`src/rtl/alu_arbiter.sv`:
```
// Round-robin arbiter sharing one combinational ALU between NUM_REQ requesters.
// Results and flags are held in a single-entry response register tagged with the owner ID.

module alu #(
    parameter int WIDTH = 8
) (
    input  logic [WIDTH-1:0] a,
    input  logic [WIDTH-1:0] b,
    input  logic [2:0]       op,
    output logic [WIDTH-1:0] result,
    output logic             zero,
    output logic             overflow,
    output logic             carry
);

    logic [WIDTH:0] sum_s;
    logic [WIDTH:0] diff_s;

    // Opcode decode; carry and overflow only carry meaning for ADD/SUB, carry on SUB is borrow.
    always_comb begin
        sum_s    = {1'b0, a} + {1'b0, b};
        diff_s   = {1'b0, a} - {1'b0, b};
        result   = {WIDTH{1'b0}};
        overflow = 1'b0;
        carry    = 1'b0;
        case (op)
            3'b000: begin
                result   = sum_s[WIDTH-1:0];
                carry    = sum_s[WIDTH];
                overflow = (a[WIDTH-1] == b[WIDTH-1]) && (result[WIDTH-1] != a[WIDTH-1]);
            end
            3'b001: begin
                result   = diff_s[WIDTH-1:0];
                carry    = diff_s[WIDTH];
                overflow = (a[WIDTH-1] != b[WIDTH-1]) && (result[WIDTH-1] != a[WIDTH-1]);
            end
            3'b010:  result = a & b;
            3'b011:  result = a | b;
            3'b100:  result = a ^ b;
            3'b101:  result = ~a;
            3'b110:  result = a << b[2:0];
            3'b111:  result = a >> b[2:0];
            default: result = {WIDTH{1'b0}};
        endcase
        zero = (result == {WIDTH{1'b0}});
    end

endmodule

module alu_arbiter #(
    parameter int WIDTH   = 8,
    parameter int NUM_REQ = 4
) (
    input  logic                       clk,
    input  logic                       rst,
    input  logic [NUM_REQ-1:0]         req_valid,
    output logic [NUM_REQ-1:0]         req_ready,
    input  logic [NUM_REQ*WIDTH-1:0]   req_a,
    input  logic [NUM_REQ*WIDTH-1:0]   req_b,
    input  logic [NUM_REQ*3-1:0]       req_op,
    output logic                       rsp_valid,
    input  logic                       rsp_ready,
    output logic [$clog2(NUM_REQ)-1:0] rsp_id,
    output logic [WIDTH-1:0]           rsp_result,
    output logic                       rsp_zero,
    output logic                       rsp_overflow,
    output logic                       rsp_carry,
    output logic [15:0]                op_count
);

    localparam int ID_W = $clog2(NUM_REQ);

    typedef enum logic {
        EMPTY = 1'b0,
        FULL  = 1'b1
    } state_t;

    state_t            state_r;
    state_t            state_nxt_s;
    logic [ID_W-1:0]   prio_ptr_r;
    logic [ID_W-1:0]   cand_s;
    logic [ID_W-1:0]   grant_idx_s;
    logic              grant_found_s;
    logic              issue_open_s;
    logic              grant_valid_s;
    logic              rsp_done_s;
    logic [WIDTH-1:0]  alu_a_s;
    logic [WIDTH-1:0]  alu_b_s;
    logic [2:0]        alu_op_s;
    logic [WIDTH-1:0]  alu_result_s;
    logic              alu_zero_s;
    logic              alu_overflow_s;
    logic              alu_carry_s;
    logic [ID_W-1:0]   rsp_id_r;
    logic [WIDTH-1:0]  rsp_result_r;
    logic              rsp_zero_r;
    logic              rsp_overflow_r;
    logic              rsp_carry_r;
    logic [15:0]       op_count_r;

    // Round-robin search: scanning from the far end lets the candidate nearest prio_ptr win.
    always_comb begin
        grant_found_s = 1'b0;
        grant_idx_s   = {ID_W{1'b0}};
        cand_s        = {ID_W{1'b0}};
        for (int k = NUM_REQ - 1; k >= 0; k--) begin
            cand_s        = ID_W'((int'(prio_ptr_r) + k) % NUM_REQ);
            grant_idx_s   = req_valid[cand_s] ? cand_s : grant_idx_s;
            grant_found_s = grant_found_s | req_valid[cand_s];
        end
    end

    // Issue slot, grant vector and operand mux (requester 0 when idle).
    always_comb begin
        issue_open_s  = (state_r == EMPTY) || rsp_ready;
        grant_valid_s = issue_open_s && grant_found_s;
        rsp_done_s    = (state_r == FULL) && rsp_ready;
        if (grant_valid_s) begin
            req_ready = NUM_REQ'(1) << grant_idx_s;
        end else begin
            req_ready = {NUM_REQ{1'b0}};
        end
        alu_a_s  = req_a[int'(grant_idx_s)*WIDTH +: WIDTH];
        alu_b_s  = req_b[int'(grant_idx_s)*WIDTH +: WIDTH];
        alu_op_s = req_op[int'(grant_idx_s)*3 +: 3];
    end

    alu #(.WIDTH(WIDTH)) u_alu (
        .a        (alu_a_s),
        .b        (alu_b_s),
        .op       (alu_op_s),
        .result   (alu_result_s),
        .zero     (alu_zero_s),
        .overflow (alu_overflow_s),
        .carry    (alu_carry_s)
    );

    // Next-state logic: a grant always fills the slot, a bare retire empties it.
    always_comb begin
        state_nxt_s = state_r;
        case (state_r)
            EMPTY: begin
                if (grant_valid_s) state_nxt_s = FULL;
                else               state_nxt_s = EMPTY;
            end
            FULL: begin
                if (grant_valid_s)   state_nxt_s = FULL;
                else if (rsp_ready)  state_nxt_s = EMPTY;
                else                 state_nxt_s = FULL;
            end
            default: state_nxt_s = EMPTY;
        endcase
    end

    // FSM state register.
    always_ff @(posedge clk or posedge rst) begin
        if (rst) state_r <= EMPTY;
        else     state_r <= state_nxt_s;
    end

    // Response capture and priority pointer advance on every grant.
    always_ff @(posedge clk or posedge rst) begin
        if (rst) begin
            rsp_id_r       <= {ID_W{1'b0}};
            rsp_result_r   <= {WIDTH{1'b0}};
            rsp_zero_r     <= 1'b0;
            rsp_overflow_r <= 1'b0;
            rsp_carry_r    <= 1'b0;
            prio_ptr_r     <= {ID_W{1'b0}};
        end else if (grant_valid_s) begin
            rsp_id_r       <= grant_idx_s;
            rsp_result_r   <= alu_result_s;
            rsp_zero_r     <= alu_zero_s;
            rsp_overflow_r <= alu_overflow_s;
            rsp_carry_r    <= alu_carry_s;
            if (grant_idx_s == ID_W'(NUM_REQ - 1)) prio_ptr_r <= {ID_W{1'b0}};
            else                                   prio_ptr_r <= grant_idx_s + ID_W'(1);
        end else begin
            rsp_id_r       <= rsp_id_r;
            rsp_result_r   <= rsp_result_r;
            rsp_zero_r     <= rsp_zero_r;
            rsp_overflow_r <= rsp_overflow_r;
            rsp_carry_r    <= rsp_carry_r;
            prio_ptr_r     <= prio_ptr_r;
        end
    end

    // Completed-handshake counter, wraps naturally at 16 bits.
    always_ff @(posedge clk or posedge rst) begin
        if (rst)             op_count_r <= 16'd0;
        else if (rsp_done_s) op_count_r <= op_count_r + 16'd1;
        else                 op_count_r <= op_count_r;
    end

    assign rsp_valid    = (state_r == FULL);
    assign rsp_id       = rsp_id_r;
    assign rsp_result   = rsp_result_r;
    assign rsp_zero     = rsp_zero_r;
    assign rsp_overflow = rsp_overflow_r;
    assign rsp_carry    = rsp_carry_r;
    assign op_count     = op_count_r;

endmodule

```
`config.mk`:
```
export PLATFORM = ihp-sg13g2
export DESIGN_NAME = alu_arbiter
export DESIGN_NICKNAME = d
export VERILOG_FILES = /design/src/rtl/alu_arbiter.sv
export SDC_FILE = /design/constraint.sdc
export NUM_CORES = 1
export LEC_CHECK = 0
export ABC_AREA = 1
export BUFFER_PORTS_ARGS = -buffer_cell sg13g2_buf_4
export CAP_MARGIN = 10
export CORE_MARGIN = 30
export CORE_UTILIZATION = 56
export DETAILED_ROUTE_END_ITERATION = 10
export PLACE_DENSITY = 0.94
export SYNTH_ARGS = -nofsm -noshare
export SYNTH_HDL_FRONTEND = slang
export SYNTH_SLANG_ARGS = --single-unit
```
`constraint.sdc`:
```
create_clock -name clk -period 2.9 [get_ports clk]
set_clock_uncertainty 0.15 [all_clocks]
set_input_delay 0.435 -clock clk [delete_from_list [all_inputs] [get_ports clk]]
set_output_delay 0.435 -clock clk [all_outputs]
set_load 0.01 [all_outputs]
```
==> key figures, run 1 <==
STA
  – Final Max Slew Viols: 0
  – Min Hold Slack: roughly 0.14 ns
  – Min cycle time layout: approximately 2.9 ns
  – Setup TNS: 0 ns
  – Setup-failing EPs final: 0
  – Crit share post-route: 99.3%
  – Slew of the pin with the lowest slew margin: 0.267 ns
  – Fmax: around 350 MHz
  – Final Hold Viols: 0
  – Slew HR: between 80% and 90%
  – RSZ-0062 raised after global routing: true
  – Max-fanout violation count: 0

Cells and area
  – Post-route insts no fill: ~810
  – Share of layout cells above drive strength 1: roughly a third
  – Antenna diodes: 0
  – Final net count: 894
  – Layout area overhead: 36.8%
  – Fillers: 497

Logic synthesis
  – Top post-synthesis cells by area: dfrbpq_1, nand2_1, nand2_2, nand3_1, nor2_1
  – Sequential share of the synthesized area: a little under a quarter
  – Yosys cell types: 34
  – Largest family of logic cells by synthesized area: simple AND/OR/NAND/NOR gates
  – Syn Inst Count: 601
  – Top FF cell, synth: dfrbpq_1
  – Share of the synthesized area in the top cell type: roughly a quarter
  – XOR/XNOR Fraction of Synth Area: 3.47%
  – Synthesis Warnings: 1
  – Mapped Nets: 684
  – Yosys reg bits: 32
  – Area of the mapped netlist: roughly 6700 sq um
  – Compound-Gate Fraction of Synth Area: between 10% and 20%
  – Avg Synthesized Cell Area: about 11 sq um
  – Area leader, netlist: dfrbpq_1
  – Mux cell area share after synthesis: less than 1%
  – Simple-gate share of the synthesized area: about half

Global routing
  – GRT busiest layer: Metal2
  – Metal2 Track Usage GR: 23.3%
  – First-pass GRT wire length: a little under 30,000 microns
  – Initial antenna violation count: 0
  – Gr ovfl total: 0
  – Pin count of the biggest net entering global routing: 9
  – GRT Resource Usage Total: ~9.0%
  – Metal4 usage: less than 1%
  – Metal3 Usage GRT: between 10% and 20%
  – Vias in the first global route: 4,332

Status
  – Outcome: complete, no violations

Floorplanning
  – Die Wd: about 170 microns
  – Cell row count: 28
  – IO Pins: about 120
  – Tap cell count: 0
  – Die Y: 169 microns
  – Die area: approximately 29,000 sq um
  – Starting density of the core: about three fifths
  – Core box area: 11,500 sq um

Clock tree
  – Clock Path Buffers: 2
  – Num Clock Sinks: 32
  – CTS Buf Count: 9
  – TritonCTS clock tree: built
  – H-tree depth: 3
  – Worst skew pair latency: around 0.21 ns
  – CTS root buf: buf_4
  – Post-cts hold buffer count: 0
  – CTS clk-pin slew, worst paths: roughly 0.040 ns

Routing
  – Routed vias/inst: 6.18
  – Post-Route WL: 20,600 microns
  – Via count: ~5k
  – Initial DRT Pass Iterations: 5
  – Residual DRC: 0
  – Post-route ant nets: 0
  – DRT iter0 DRCs: 541
  – WL per Instance: about 25 microns

Setup path
  – Buf/Inv on CP: 5
  – Worst EP arrival: 2.83 ns
  – CP Capture Type: flop
  – CP required: approximately 2.8 ns
  – Crit-path slowest cell: dfrbpq_2
  – Setup CP Type: reg2reg
  – R2r setup slk: roughly 0.019 ns
  – Crit-path leading delay family: simple AND/OR/NAND/NOR gates
  – CP max FO: 6
  – Worst setup SP type: flop
  – Slowest stage delay, CP: about 0.22 ns

Placement
  – Gpl congestion: ~0.62
  – Placed Cells: between 700 and 800
  – Final HPWL from detailed placement: about 17,000 microns
  – Port Buffers: about 120

Flow run
  – Max_cap viols: 0

Min path
  – Hold Crit Class: reg2reg
==> cell usage in the layout, fill, tap and decap left out <==
cell type and n:
a21o_1 2, a21oi_1 36, a21oi_2 3, a221oi_1 5, a22oi_1 15, and2_1 1
and3_1 1, buf_1 78, buf_2 13, buf_4 127, buf_8 8, dfrbpq_1 30
dfrbpq_2 2, inv_1 56, inv_2 11, inv_4 4, inv_8 1, mux2_1 3
nand2_1 126, nand2_2 67, nand2b_1 4, nand2b_2 1, nand3_1 58, nand3b_1 4
nand4_1 4, nor2_1 55, nor2_2 22, nor2b_1 24, nor2b_2 3, nor3_1 7
nor3_2 2, nor4_1 1, o21ai_1 19, xnor2_1 10, xor2_1 6
==> timing repair <==
action / CTS / global route
endpoints found under the hold margin: 0 / 0
pin swaps: 2 / 42
setup buffers: 1 / 44
setup endpoints to repair: 3 / 6
resized for setup: 2 / 43
==> cell type report <==
| class | count | area (sq um) | share of cell area [%] |
|---|---|---|---|
| Multi-Input combinational cell | 479 | 4430 | 48.3 |
| Timing Repair Buffer | 217 | 2590 | 28.2 |
| Sequential cell | 32 | 1570 | 17.1 |
| Inverter | 72 | 446 | 4.87 |
| Clock buffer | 9 | 131 | 1.43 |
==> sequential cells by signal, summed over array words and instances (netlist names) <==
signal	flops
op_count	16
rsp_result	8
prio_ptr_r	2
rsp_id	2
rsp_carry	1
rsp_overflow	1
rsp_valid	1
rsp_zero	1
==> synth_stat cells, types with 9 or more instances <==
master,instances
nor2_2,18
buf_8,9
nor2_1,59
a22oi_1,15
xnor2_1,10
inv_1,61
o21ai_1,19
nand2_1,141
nand3_1,58
dfrbpq_1,32
a21oi_1,37
nand2_2,52
nor2b_1,24
==> worst paths after layout <==
| kind | endpoint | from | cells past startpoint |
|---|---|---|---|
| setup reg to reg | rsp_zero | prio_ptr_r[0] | 30 |
| hold / removal | op_count[15] | op_count[15] | 1 |
| setup / recovery | rsp_zero | prio_ptr_r[0] | 30 |
| min in group asynchronous | op_count[12] | rst | 2 |
| max in group asynchronous | rsp_valid | rst | 4 |
| hold reg to reg | op_count[15] | op_count[15] | 1 |
==> worst register-to-register path: cells and delay by family (launching register included) <==
kind / cells / stage delay [ns]
simple gates: 22 / 1.55
buf+inv: 5 / 0.52
flops: 1 / 0.22
compound gates: 2 / 0.20
xor+xnor: 1 / 0.12
==> cells by family (layout without fill, tap and decap cells) <==
group           Yosys count  in the layout
compound gates           80             80
simple gates            380            380
buf+inv                  90            298
xor+xnor                 16             16
flops                    32             32
mux                       3              3
==> per-stage QoR <==
step                      worst slack, ns  area (sq um)  utilization (%)
after floorplan                     0.247          6700                -
after global placement            -0.0275          8470             73.5
after detailed placement           -0.190          8470             73.5
after CTS                          0.0205          8610             74.7
after global routing               -0.170          9160             79.5
final                              0.0191          9160             79.5
==> metal layers <==
layer   part of all wire, %  routed length [microns]
Metal2                   47                     9710
Metal3                   41                     8460
Metal4                   12                     2390
Metal5                 0.19                       40
Power of run 1 is not shown: default switching activity piles up to over one toggle a cycle in this logic, so the estimate is an artifact.
==> run 2: changes to the inputs <==
--- a/config.mk
+++ b/config.mk
@@ -10,8 +10,10 @@
 export CAP_MARGIN = 10
 export CORE_MARGIN = 30
 export CORE_UTILIZATION = 56
+export CTS_CLUSTER_DIAMETER = 200
 export DETAILED_ROUTE_END_ITERATION = 10
 export PLACE_DENSITY = 0.94
+export SETUP_SLACK_MARGIN = 0.4
 export SYNTH_ARGS = -nofsm -noshare
 export SYNTH_HDL_FRONTEND = slang
 export SYNTH_SLANG_ARGS = --single-unit
==> run 2 against run 1 <==
Against the previous run: the flow now finishes with violations (negative setup slack); maximum frequency down 1.1%; setup slack worse by 0.032 ns; wire length increased by 9.9%.
==> key figures, run 2 (synthesis gave the netlist of run 1 again) <==
Status
  – Outcome: finished, violations left
  – Failing checks: negative setup slack

Routing
  – Metal3 routed WL: roughly 9000 microns
  – Post-route ant nets: 0
  – Initial DRT Pass Iterations: 4
  – Via count: about 5.3k
  – Metal2 wire length: between 10,000 and 15,000 microns
  – Routed vias/inst: 6.20
  – Residual DRC: 0
  – Metal4 wire len: 3160 microns
  – DRT iter0 DRCs: between 400 and 500
  – WL per Instance: 26.6 microns
  – Post-Route WL: ~23,000 microns

Cells and area
  – Sequential cell area: ~1600 sq um
  – Design area: slightly below 10,000 sq um
  – Layout area overhead: 43.8%
  – Post-route insts no fill: between 800 and 900
  – Final net count: roughly 940
  – Multi-input gate area: around 4500 sq um
  – Share of layout cells above drive strength 1: approximately a third
  – Max FFs per register: 16
  – Fillers: 420
  – Commonest non-fill, non-tap cells in the layout: buf_4, nand2_1, buf_1
  – Final core utilization: 83.5%
  – Antenna diodes: 0
  – Commonest non-fill, non-tap cell in the layout: buf_4

STA
  – Setup-failing EPs final: 1
  – Final Max Slew Viols: 0
  – Final Hold Viols: 0
  – Min cycle time layout: 2.91 ns
  – Crit share post-route: 100%
  – RSZ-0062 raised after global routing: true
  – Max-fanout violation count: 0
  – Slew of the pin with the lowest slew margin: approximately 0.34 ns
  – Final worst slack: -0.0128 ns
  – Slew HR: between 80% and 90%
  – Fmax: 343 MHz
  – Setup TNS: -0.0128 ns

Clock tree
  – CTS root buf: buf_4
  – CTS Buf Count: 9
  – Worst skew pair latency: 0.21 ns
  – Num Clock Sinks: 32
  – Clock Path Buffers: 2
  – TritonCTS clock tree: built
  – H-tree depth: 3
  – CTS clk-pin slew, worst paths: 0.04 ns

Placement
  – Port Buffers: 116
  – Final HPWL from detailed placement: between 15,000 and 20,000 microns
  – Cell Area, Placed: between 8000 and 9000 sq um
  – Gpl congestion: between 0.6 and 0.7
  – Placed Cells: ~750

Global routing
  – Initial antenna violation count: 0
  – Pin count of the biggest net entering global routing: 9
  – Vias in the first global route: between 4k and 5k
  – Gr ovfl total: 0
  – GRT Resource Usage Total: a little under a tenth
  – First-pass GRT wire length: approximately 31,000 microns

Setup path
  – Setup CP Type: reg2reg
  – Worst EP arrival: ~2.9 ns
  – Slowest stage delay, CP: between 0.2 and 0.25 ns
  – R2R depth: 29
  – CP required: 2.84 ns
  – Worst setup SP type: flop
  – Crit-path slowest cell: dfrbpq_2
  – CP Capture Type: flop
  – Cell mode on critical path: buf_1
  – CP max FO: 6

Floorplanning
  – Die Y: between 150 and 200 microns
  – Cell row count: 28
  – Die Wd: between 150 and 200 microns
  – Die area: between 20,000 and 30,000 sq um
  – Starting density of the core: about 58%
  – Core box area: roughly 12,000 sq um
  – Tap cell count: 0
  – IO Pins: between 100 and 150

Flow run
  – Max_cap viols: 0

Min path
  – Hold path depth: 1
  – Hold Crit Class: reg2reg
[run 2: cell count changes in the layout (fill, tap and decap cells not counted), sizes merged]
cell	change
buf	+41
[run 2: repair_timing]
| item | in CTS | in global routing |
|---|---|---|
| setup buffers | 58 | 34 |
| setup endpoints to repair | 10 | 11 |
| hold buffers | 0 | 0 |
| endpoints found under the hold margin | 0 | 0 |
| gates resized for setup | 35 | 38 |
| pin swaps | 34 | 41 |
[run 2: final cells by class]
type | count | area share (%)
Multi-Input combinational cell | 479 | 47.0
Clock buffer | 9 | 1.36
Sequential cell | 32 | 16.3
Inverter | 72 | 4.98
Timing Repair Buffer | 258 | 30.4
[run 2: worst paths after layout]
kind                          startpoint            end  slack, ns
setup / recovery           prio_ptr_r[0]  rsp_result[2]      -0.01
hold / removal              op_count[15]   op_count[15]       0.14
setup reg to reg           prio_ptr_r[0]  rsp_result[2]      -0.01
hold reg to reg             op_count[15]   op_count[15]       0.14
max in group asynchronous            rst  rsp_result[2]       1.69
min in group asynchronous            rst   op_count[11]       0.41
[run 2: metrics by stage]
step                      setup WS, ns  hold slack (ns)
after floorplan                  0.298            0.135
after global placement         -0.0492            0.125
after detailed placement        -0.174            0.132
after CTS                        0.177            0.145
after global routing            -0.155            0.157
final                          -0.0128            0.138
[run 2: metal layers]
layer | GRT usage, % | up-vias | share of wire (%)
Metal1 | - | 2450 | -
Metal2 | 25.2 | 2349 | 46
Metal3 | 13.5 | 468 | 40
Metal4 | 0.501 | 4 | 14
Metal5 | 0 | - | 0.022
[run 2: worst max-delay path: cells and delay by family (launching register included)]
kind,cells,cell delay [ns]
AND/OR/NAND/NOR,16,1.42
buffers and inverters,11,0.80
flip-flops,1,0.23
AO/OA/AOI/OAI,2,0.19
Power of run 2 is left out for the same reason.
